File: src/rtl/regbank_writeback_ctrl.sv
// Write-side arbiter for the ARM register bank: merges ALU and load/store results onto two GPR
// ports, the PC port and the CSPR port. Optional forwarding port under `WBCTRL_BYPASS_EN.
module regbank_writeback_ctrl #(
    parameter int unsigned N          = 32,
    parameter int unsigned STARVE_MAX = 4
) (
    input  logic         clk,
    input  logic         rst_n,

    input  logic         alu_valid,
    output logic         alu_ready,
    input  logic [3:0]   alu_rd,
    input  logic [N-1:0] alu_data,
    input  logic         alu_wb,
    input  logic         alu_flags_we,
    input  logic [3:0]   alu_flags,

    input  logic         ld_valid,
    output logic         ld_ready,
    input  logic [3:0]   ld_rd,
    input  logic [N-1:0] ld_data,
    input  logic         ld_base_we,
    input  logic [3:0]   ld_base_rd,
    input  logic [N-1:0] ld_base_data,

    input  logic [N-1:0] cspr,

    output logic [3:0]   write_address,
    output logic [N-1:0] write_data,
    output logic         write_enable,
    output logic [3:0]   write_address2,
    output logic [N-1:0] write_data2,
    output logic         write_enable2,
    output logic [N-1:0] pc_update,
    output logic         pc_write,
    output logic [N-1:0] cspr_update,
    output logic         cspr_write,
`ifdef WBCTRL_BYPASS_EN
    input  logic [3:0]   byp_addr,
    output logic         byp_hit,
    output logic [N-1:0] byp_data,
`endif
    output logic         flush
);

    localparam int unsigned CW    = $clog2(STARVE_MAX + 1);
    localparam logic [3:0]  PcReg = 4'd15;

    logic [CW-1:0] starve_q, starve_d;
    logic [3:0]    wa1_q, wa1_d, wa2_q, wa2_d;
    logic [N-1:0]  wd1_q, wd1_d, wd2_q, wd2_d;
    logic          we1_q, we1_d, we2_q, we2_d;
    logic [N-1:0]  pc_q, pc_d, cspr_q, cspr_d;
    logic          pcw_q, pcw_d, csprw_q, csprw_d, flush_q, flush_d;

    logic ld_p1, ld_p2, ld_pc, alu_gpr, alu_pc, same_reg, both_ok, starved;
    logic ld_acc, alu_acc, alu_use_p2;

    // Upper CSPR bits are always replaced by the ALU flags.
    logic unused_cspr;
    assign unused_cspr = ^cspr[N-1:N-4];

    always_comb begin
        ld_p1    = (ld_rd != PcReg);
        ld_p2    = ld_base_we && (ld_base_rd != PcReg);
        ld_pc    = (ld_rd == PcReg) || (ld_base_we && (ld_base_rd == PcReg));
        alu_gpr  = alu_wb && (alu_rd != PcReg);
        alu_pc   = alu_wb && (alu_rd == PcReg);
        same_reg = alu_wb && ((alu_rd == ld_rd) || (ld_base_we && (alu_rd == ld_base_rd)));
        both_ok  = !(alu_gpr && ld_p1 && ld_p2) && !(alu_pc && ld_pc) && !same_reg;
        starved  = (starve_q == CW'(STARVE_MAX));

        if (starved) begin
            alu_acc = alu_valid;
            ld_acc  = ld_valid && (!alu_valid || both_ok);
        end else begin
            ld_acc  = ld_valid;
            alu_acc = alu_valid && (!ld_valid || both_ok);
        end
        alu_ready = alu_acc;
        ld_ready  = ld_acc;

        starve_d = starve_q;
        if (alu_acc) begin
            starve_d = '0;
        end else if (alu_valid && !starved) begin
            starve_d = starve_q + 1'b1;
        end
    end

    always_comb begin
        wa1_d   = '0;
        wd1_d   = '0;
        we1_d   = 1'b0;
        wa2_d   = '0;
        wd2_d   = '0;
        we2_d   = 1'b0;
        pc_d    = '0;
        pcw_d   = 1'b0;
        cspr_d  = '0;
        csprw_d = 1'b0;

        if (ld_acc) begin
            if (ld_p1) begin
                we1_d = 1'b1;
                wa1_d = ld_rd;
                wd1_d = ld_data;
            end
            if (ld_p2) begin
                we2_d = 1'b1;
                wa2_d = ld_base_rd;
                wd2_d = ld_base_data;
            end
            // Load data beats the base update when both target the PC.
            if (ld_rd == PcReg) begin
                pcw_d = 1'b1;
                pc_d  = ld_data;
            end else if (ld_base_we && (ld_base_rd == PcReg)) begin
                pcw_d = 1'b1;
                pc_d  = ld_base_data;
            end
        end

        alu_use_p2 = ld_acc && !ld_p2;
        if (alu_acc) begin
            if (alu_gpr) begin
                if (alu_use_p2) begin
                    we2_d = 1'b1;
                    wa2_d = alu_rd;
                    wd2_d = alu_data;
                end else begin
                    we1_d = 1'b1;
                    wa1_d = alu_rd;
                    wd1_d = alu_data;
                end
            end
            if (alu_pc) begin
                pcw_d = 1'b1;
                pc_d  = alu_data;
            end
            if (alu_flags_we) begin
                csprw_d = 1'b1;
                cspr_d  = {alu_flags, cspr[N-5:0]};
            end
        end
        flush_d = pcw_d;
    end

    always_ff @(posedge clk or negedge rst_n) begin
        if (!rst_n) begin
            starve_q <= '0;
            wa1_q    <= '0;
            wd1_q    <= '0;
            we1_q    <= 1'b0;
            wa2_q    <= '0;
            wd2_q    <= '0;
            we2_q    <= 1'b0;
            pc_q     <= '0;
            pcw_q    <= 1'b0;
            cspr_q   <= '0;
            csprw_q  <= 1'b0;
            flush_q  <= 1'b0;
        end else begin
            starve_q <= starve_d;
            wa1_q    <= wa1_d;
            wd1_q    <= wd1_d;
            we1_q    <= we1_d;
            wa2_q    <= wa2_d;
            wd2_q    <= wd2_d;
            we2_q    <= we2_d;
            pc_q     <= pc_d;
            pcw_q    <= pcw_d;
            cspr_q   <= cspr_d;
            csprw_q  <= csprw_d;
            flush_q  <= flush_d;
        end
    end

    assign write_address  = wa1_q;
    assign write_data     = wd1_q;
    assign write_enable   = we1_q;
    assign write_address2 = wa2_q;
    assign write_data2    = wd2_q;
    assign write_enable2  = we2_q;
    assign pc_update      = pc_q;
    assign pc_write       = pcw_q;
    assign cspr_update    = cspr_q;
    assign cspr_write     = csprw_q;
    assign flush          = flush_q;

`ifdef WBCTRL_BYPASS_EN
    always_comb begin
        byp_hit  = 1'b0;
        byp_data = '0;
        if (we2_q && (wa2_q == byp_addr)) begin
            byp_hit  = 1'b1;
            byp_data = wd2_q;
        end else if (we1_q && (wa1_q == byp_addr)) begin
            byp_hit  = 1'b1;
            byp_data = wd1_q;
        end
    end
`endif

endmodule

File: config.mk
export PLATFORM = ihp-sg13g2
export DESIGN_NAME = regbank_writeback_ctrl
export DESIGN_NICKNAME = d
export VERILOG_FILES = /design/src/rtl/regbank_writeback_ctrl.sv
export SDC_FILE = /design/constraint.sdc
export NUM_CORES = 1
export LEC_CHECK = 0
export BUFFER_PORTS_ARGS = -buffer_cell sg13g2_buf_2
export CAP_MARGIN = 20
export CELL_PAD_IN_SITES_DETAIL_PLACEMENT = 1
export CELL_PAD_IN_SITES_GLOBAL_PLACEMENT = 2
export CORE_UTILIZATION = 28
export CTS_CLUSTER_SIZE = 4
export DETAILED_ROUTE_END_ITERATION = 8
export GPL_TIMING_DRIVEN = 1
export PLACE_DENSITY = 0.8
export SYNTH_ARGS = -nofsm -noshare
export SYNTH_HDL_FRONTEND = slang
export SYNTH_SLANG_ARGS = --single-unit
File: constraint.sdc
create_clock -name clk -period 1.1 [get_ports clk]
set_input_delay 0.055 -clock clk [delete_from_list [all_inputs] [get_ports clk]]
set_output_delay 0.055 -clock clk [all_outputs]
set_load 0.01 [all_outputs]
Word level (Yosys, flattened, before mapping). Index checks and enable logic that the tools add are counted.

Word-level logic and storage cells: 96. Output and inout bits: 143. Bits of input ports: 151. Flip-flop bits (word level): 143.

Reductions and logical operators: 27. Multiplexer cells: 48. Equal/unequal tests: 9. Add/subtract/negate cells: 1.

Operators by type and width (count): 32-bit two-way mux (17); 4-bit two-way mux (10); 1-bit two-way mux (19); 1-bit logical AND (15); 4-bit == test (second input constant) (3); 4-bit inequality test (second input constant) (3); 4-bit == test (2); 1-bit logical NOT (7); 3-bit two-way mux (2); 1-bit logical OR (4); 3-bit by 1-bit adder with 3-bit output (second input constant) (1); 3-bit == test (second input constant) (1); 2-bit nonzero test (1).

Logic depth before layout (Yosys ltp). Gate-level depths: netlist of the first run.

Word-level depth: 14. Mapped depth: 11. Depth with buffers taken out: 7.

Worst setup path after synthesis of the first run. No wires, ideal clock.

Path type: flip-flop to flip-flop. From: register starve_q[0]. To: register wa2_q[0] (netlist: write_address2[0]). Cell stages (with the launch flop): 10. Path buffers: 3. Data required time: 981 ps. Clock period less this slack: 1169 ps. Arrival time: 1050 ps. Setup time: 119 ps. Path slack: -69 ps. Path through: dfrbpq_1 > nor2_1 > and3_1 > nand4_1 > nand3_1 > buf_2 > nor2_1 > buf_2 > buf_4 > a21o_1.

Cells in the longest elaborated chain, start to end: 6. Elaborated cells between the ends (all ways): 8. Those cells by class: eq/ne: 1; mux: 6; reduce/logical: 1.

RTL lines: start: declaration (RTL line 49) `logic [CW-1:0] starve_q, starve_d;`; start signal: assignment (RTL line 164) `starve_q <= starve_d;`; 3-bit == test (*) (RTL line 71) `starved = (starve_q == CW'(STARVE_MAX));`; 1-bit two-way mux (RTL line 73) `if (starved) begin`; 4-bit two-way mux / 1-bit logical AND (equally long branches) (RTL line 103, 124); 4-bit two-way mux (RTL line 127) `if (alu_use_p2) begin`; 4-bit two-way mux (RTL line 126) `if (alu_gpr) begin`; 4-bit two-way mux (*) (RTL line 125) `if (alu_acc) begin`; named net wa2_d[0] (RTL line 50) `logic [3:0] wa1_q, wa1_d, wa2_q, wa2_d;`; end signal: assignment (RTL line 168) `wa2_q <= wa2_d;`; end: declaration (RTL line 50).

Mark *: on every way through the listed nets, which the timed path passes. The rest lies on a longest branch. A chain may end at the register's enable or synchronous reset.

Worst setup path in the final report of the first run.
From: register starve_q[0]. To: output port alu_ready.

Cells in the longest elaborated chain, start to end: 2.

RTL lines: 3-bit == test (RTL line 71); 1-bit two-way mux (RTL line 73); end: declaration (RTL line 11) `output logic alu_ready,`.

No other way between the ends.

==> summary.txt, run 1 <==
Power and ir drop
  – P per Cell Area: 764 mW/mm²
  – Leakage: 1350 nW
  – VDD IR max: 16400 µV

Placement
  – GPL Wtd Cong: 0.565
  – Pre-CTS setup slack: -358 ps
  – Port-buffer cells: 289
  – Placed cell count: 1019
  – Post-detail-place hpwl: 28700 µm

Yosys
  – Simple-gate share of the synthesized area: 16.5%
  – Sequential-to-total area share from yosys stat: 61.3%
  – Post-Syn Area: 0.0114 mm²
  – Synthesized net count: 774
  – Main combinational cell family by area after synthesis: simple AND/OR/NAND/NOR gates
  – Post-synth top area cell: dfrbpq_1
  – XOR/XNOR Fraction of Synth Area: 0.889%
  – Mux cell area share after synthesis: 0%
  – Netlist cell types: 26
  – Syn avg cell area: 18.4 µm²
  – Complex-gate fraction of the synthesized area: 13.2%
  – Synth Register Bits: 143
  – Syn Inst Count: 623
  – Count leader, synth: dfrbpq_1
  – Top post-synthesis cells by area: dfrbpq_1 (61%), o21ai_1 (5.8%), and2_1 (5.7%)
  – Top cell types by occurrence after synthesis: dfrbpq_1 (143), inv_1 (73), o21ai_1 (73)
  – Yosys top cell area share: 61.3%
  – Synth warn: 1
  – Main flop type after synthesis: dfrbpq_1

Min path
  – Hold WC Path Type: input port to flip-flop
  – Hold endpoint: write_address2[2]
  – Hold Path Stages: 4
  – Hold Crit Start: ld_base_rd[2]

Clock network
  – CTS buffer count: 49
  – # H-tree levels: 5
  – CTS sink cnt: 143
  – Worst skew pair latency: 370 ps
  – CTS tree: done
  – Root Driver: buf_8
  – CTS clk-pin slew, worst paths: 20 ps
  – Bufs on Longest Clock Path: 3

Floorplan
  – Die H: 237 µm
  – Die width: 237 µm
  – Die footprint: 0.0562 mm²
  – Num rows: 53
  – Starting Density: 28.3%
  – Core area: 0.0404 mm²
  – Tapcells: 0
  – Num ports: 294

Timing
  – # setup viols final: 139
  – Clock Skews: 6.34 ps
  – Final period utilization: 126%
  – Hold violation count in the final report: 0
  – Max Slew Vio Count: 0
  – Slew @ Worst Pin: 252 ps
  – Min cycle time layout: 1380 ps
  – Setup WS post-layout: -284 ps
  – Achievable Freq: 722 MHz
  – RSZ-0062 raised after global routing: true
  – Max-fanout violation count: 1
  – Relative slew slack: 89.9%

Route
  – Vias/cell: 5.48
  – Final WL: 42200 µm
  – Vias: 6841
  – Residual DRC count: 0
  – DRT iter0 DRCs: 370
  – Routed WL per cell: 33.8 µm
  – Initial DRT Pass Iterations: 4
  – Post-route ant nets: 0

Layout
  – Number of fill cells: 2620
  – Area Growth Syn to Fin: 76.3%
  – Share of layout cells above drive strength 1: 36.9%
  – Ant diodes: 0
  – Layout Cells excl Fill: 1249
  – Layout net count: 1387

Critical path
  – Crit. End Element: output pin
  – Critical Path Start Type: flip-flop
  – R2r endpoint: pc_update[26]
  – Worst path arrival time: 1330 ps
  – Setup CP Type: flip-flop to output pin
  – Max incr delay on CP: 190 ps
  – Slowest stage cell, crit path: dfrbpq_2
  – Critical Path RT: 1040 ps
  – RR Startpoint: starve_q[0]
  – R2r worst-path depth: 10
  – CP max FO: 3
  – R2r setup slk: -260 ps
  – Crit path cell chain: nor2_2 > buf_1 > a21oi_2 > o21ai_1 > o21ai_1 > buf_4 > buf_8 > inv_4 > buf_8

Global route
  – First-pass GRT wire length: 60700 µm
  – Largest net degree at the start of global routing: 17
  – Global route overflow: 0
  – Vias in the first global route: 7401
  – Total GRT Usage: 9.79%
  – Initial antenna violation count: 0

Job
  – Max-cap viol count: 0

Outcome
  – Status: complete, but fails checks
  – Failing checks: max-fanout violations, negative setup slack
cells by family after synthesis:
logic type,Yosys count
and+or+nand+nor,205
buffers and inverters,123
AOI/OAI and AO/OA,145
DFF,143
xor gates and xnor gates,7
where the power goes:
part	total [mW]	internal (mW)	switching, mW
sequential	7.37	7.32	0.0501
combinational	1.66	0.943	0.718
clock	6.36	4.35	2.01
repair_timing:
action	4_1_cts	5_1_grt
gates resized for setup	71	23
hold buffers	141	0
setup buffers	27	6
endpoints found under the setup margin	135	145
hold endpoints to repair	138	0
pin swaps	13	7
gates cloned	0	0
state kept, by name (all words and copies together) (netlist names):
signal	count
starve_q	3
cspr_write	1
write_enable	1
write_address	4
cspr_update	32
flush	1
write_data	32
write_address2	4
pc_update	32
write_enable2	1
write_data2	32
cell type report:
class | count | area, µm² | share of cell area [%]
Clock inverter | 15 | 81.6 | 0.405
Multi-Input combinational cell | 357 | 3670 | 18.2
Sequential cell | 143 | 7010 | 34.8
Timing Repair Buffer | 611 | 7480 | 37.1
Inverter | 74 | 410 | 2.03
Clock buffer | 49 | 1500 | 7.46
critical path: cells and delay by family, from the launching register on:
family | cells | cell delay, ps
buf+inv | 5 | 410
compound gates | 3 | 330
flops | 1 | 190
simple gates | 1 | 40
how the worst max path moves through the flow:
stage	startpoint	end
finish	starve_q[0]	alu_ready
global route	starve_q[1]	alu_ready
CTS	starve_q[1]	alu_ready
detailed placement	alu_rd[0]	write_data[8]
global placement	alu_rd[2]	cspr_update[16]
floorplan	ld_rd[3]	write_address2[0]
through the flow:
stage,util (%),total power [mW],setup TNS (ps),area (µm²),hold slack [ps]
floorplan,-,7.82,-1500,11500,142
global placement,37.8,8.53,-32770,15300,207
detailed placement,37.8,8.55,-37650,15300,208
CTS,49.4,15.3,-19570,19900,8.60
global route,49.9,15.9,-37220,20200,22.8
finish,49.9,15.4,-24240,20200,39.0
routing by layer:
layer / vias up / track usage [%] / routed length [µm]
Metal1: 3427 / - / -
Metal2: 3328 / 25.4 / 23900
Metal3: 86 / 14.6 / 17800
Metal4: 0 / 0.225 / 619
Metal5: - / 0 / 0
cell usage in the layout, fill, tap and decap left out, types with 4 or more instances in the layout:
master and instances:
a21o_1 37, dfrbpq_1 141, buf_8 78, buf_1 88, and2_1 72, o21ai_1 73, buf_16 25, dlygate4sd3_1 141
nand3_1 42, inv_1 87, buf_2 310, xnor2_1 7, nor3_2 20, nor2b_1 5, nand2b_1 35, nand4_1 4
a22oi_1 32, nor3_1 13, buf_4 18
(Power assumes the default switching activity.)
==> inputs of run 2 (changes only) <==
- CORE_UTILIZATION: 28 -> 31
- PLACE_DENSITY: 0.8 -> 0.84
- clock period: 1.1 -> 1.38 ns (I/O delays scaled with it)
==> run 2 against run 1 <==
The run still ends with max-fanout violations, negative setup slack unresolved. First-iteration DRC count is 0.27% lower. Setup slack better by 260 ps. Utilization is 2.9 points higher. Clock-buffer cell count stayed put. Largest power group unchanged.
==> summary.txt, run 2 (same netlist as run 1, synthesis figures left out) <==
Clock network
  – Worst skew pair latency: 370 ps
  – Root Driver: buf_8
  – CTS buffer count: 49
  – CTS sink cnt: 143
  – Bufs on Longest Clock Path: 3
  – CTS clk-pin slew, worst paths: 30 ps
  – # H-tree levels: 5
  – CTS tree: done

Timing
  – Hold violation count in the final report: 0
  – RSZ-0062 raised after global routing: true
  – # setup viols final: 1
  – Max-fanout violation count: 1
  – Max Slew Vio Count: 0
  – Final period utilization: 102%
  – Relative slew slack: 89.8%
  – Slew @ Worst Pin: 257 ps
  – Achievable Freq: 711 MHz
  – Setup WS post-layout: -25.8 ps
  – Clock Skews: 7.77 ps
  – Min cycle time layout: 1410 ps

Floorplan
  – Starting Density: 31.6%
  – Num rows: 50
  – Core area: 0.0362 mm²
  – Num ports: 294
  – Tapcells: 0
  – Die H: 227 µm
  – Die width: 227 µm
  – Die footprint: 0.0516 mm²

Layout
  – Final instance area: 0.0191 mm²
  – Ant diodes: 0
  – Share of layout cells above drive strength 1: 33.4%
  – Most frequent cells in the layout: buf_2 (312), dlygate4sd3_1 (147), dfrbpq_1 (142), inv_1 (87), buf_1 (78)
  – Commonest non-fill, non-tap cell in the layout: buf_2
  – Layout net count: 1349
  – Layout Cells excl Fill: 1211
  – Number of fill cells: 2344
  – Area Growth Syn to Fin: 67.1%

Route
  – Initial DRT Pass Iterations: 4
  – Vias/cell: 5.53
  – DRT iter0 DRCs: 369
  – Post-route ant nets: 0
  – Final WL: 41000 µm
  – Vias: 6702
  – Residual DRC count: 0
  – Routed WL per cell: 33.9 µm

Placement
  – GPL Wtd Cong: 0.569
  – Post-placement cell area: 0.0148 mm²
  – Pre-CTS setup slack: -84.4 ps
  – Post-detail-place hpwl: 27500 µm
  – Placed cell count: 985
  – Port-buffer cells: 289

Critical path
  – Critical Path RT: 1310 ps
  – Crit. End Element: output pin
  – Worst path arrival time: 1340 ps
  – Critical Path Start Type: flip-flop
  – CP max FO: 3
  – Setup CP Type: flip-flop to output pin

Global route
  – Initial antenna violation count: 0
  – Global route overflow: 0
  – First-pass GRT wire length: 59400 µm
  – Largest net degree at the start of global routing: 17
  – Total GRT Usage: 10.3%
  – Vias in the first global route: 7263

Power and ir drop
  – Leakage: 1140 nW
  – P per Cell Area: 635 mW/mm²
  – VDD IR max: 12700 µV
  – Total power: 12.1 mW

Outcome
  – Status: complete, but fails checks
  – Failing checks: max-fanout violations, negative setup slack

Job
  – Max-cap viol count: 0

Min path
  – Hold WC Path Type: input port to flip-flop
[run 2: worst paths after layout]
| kind | from | slack (ps) | endpoint | cells after the start |
|---|---|---|---|---|
| setup / recovery | starve_q[1] | -30 | alu_ready | 9 |
| hold / removal | ld_base_we | 30 | write_enable2 | 4 |
| setup reg to reg | starve_q[1] | 30 | write_data2[14] | 9 |
| hold reg to reg | starve_q[2] | 410 | starve_q[2] | 2 |
| max in group asynchronous | rst_n | 480 | write_data[1] | 4 |
| min in group asynchronous | rst_n | 390 | write_data2[17] | 2 |
[run 2: critical path, cell delays in order, from the launching register on]
cell	delay, ps
dfrbpq_2	190
nor2_2	50
buf_1	80
a21oi_2	80
o21ai_1	110
o21ai_1	180
buf_8	130
buf_16	70
inv_8	20
buf_8	60
[run 2: metrics by stage]
| step | hold slack [ps] | util, % | TNS (ps) |
|---|---|---|---|
| 6_report | 25.2 | 52.8 | -25.8 |
| 5_1_grt | 26.9 | 52.8 | -4940 |
| 4_1_cts | 8.81 | 51.9 | -16.3 |
| 3_5_place_dp | 221 | 40.8 | -2520 |
| 3_3_place_gp | 220 | 40.8 | -717 |
| 2_1_floorplan | 156 | - | 0 |
[run 2: timing repair]
item                                   4_1_cts  5_1_grt
gates resized for setup                      2       27
hold buffers                               147        0
setup endpoints to repair                    8       96
pin swaps                                    3       11
setup buffers                                6       11
endpoints found under the hold margin      140        0
[run 2: layout make-up]
type / count / area, µm² / area share [%]
Sequential cell: 143 / 7010 / 36.7
Timing Repair Buffer: 573 / 6580 / 34.5
Multi-Input combinational cell: 357 / 3510 / 18.4
Clock buffer: 49 / 1500 / 7.87
Inverter: 74 / 417 / 2.18
Clock inverter: 15 / 81.6 / 0.427
[run 2: power by group]
part	internal [mW]	switching (mW)
clock	3.47	1.60
combinational	0.656	0.533
sequential	5.83	0.0389
total	9.96	2.17
[run 2: metal layers]
layer / GRT usage [%] / share of wire (%) / wire (µm) / vias up
Metal1: - / - / - / 3351
Metal2: 27.1 / 57 / 23400 / 3236
Metal3: 15.1 / 40 / 16600 / 115
Metal4: 0.484 / 2.4 / 1000 / 0
Metal5: 0 / 0 / 0 / -
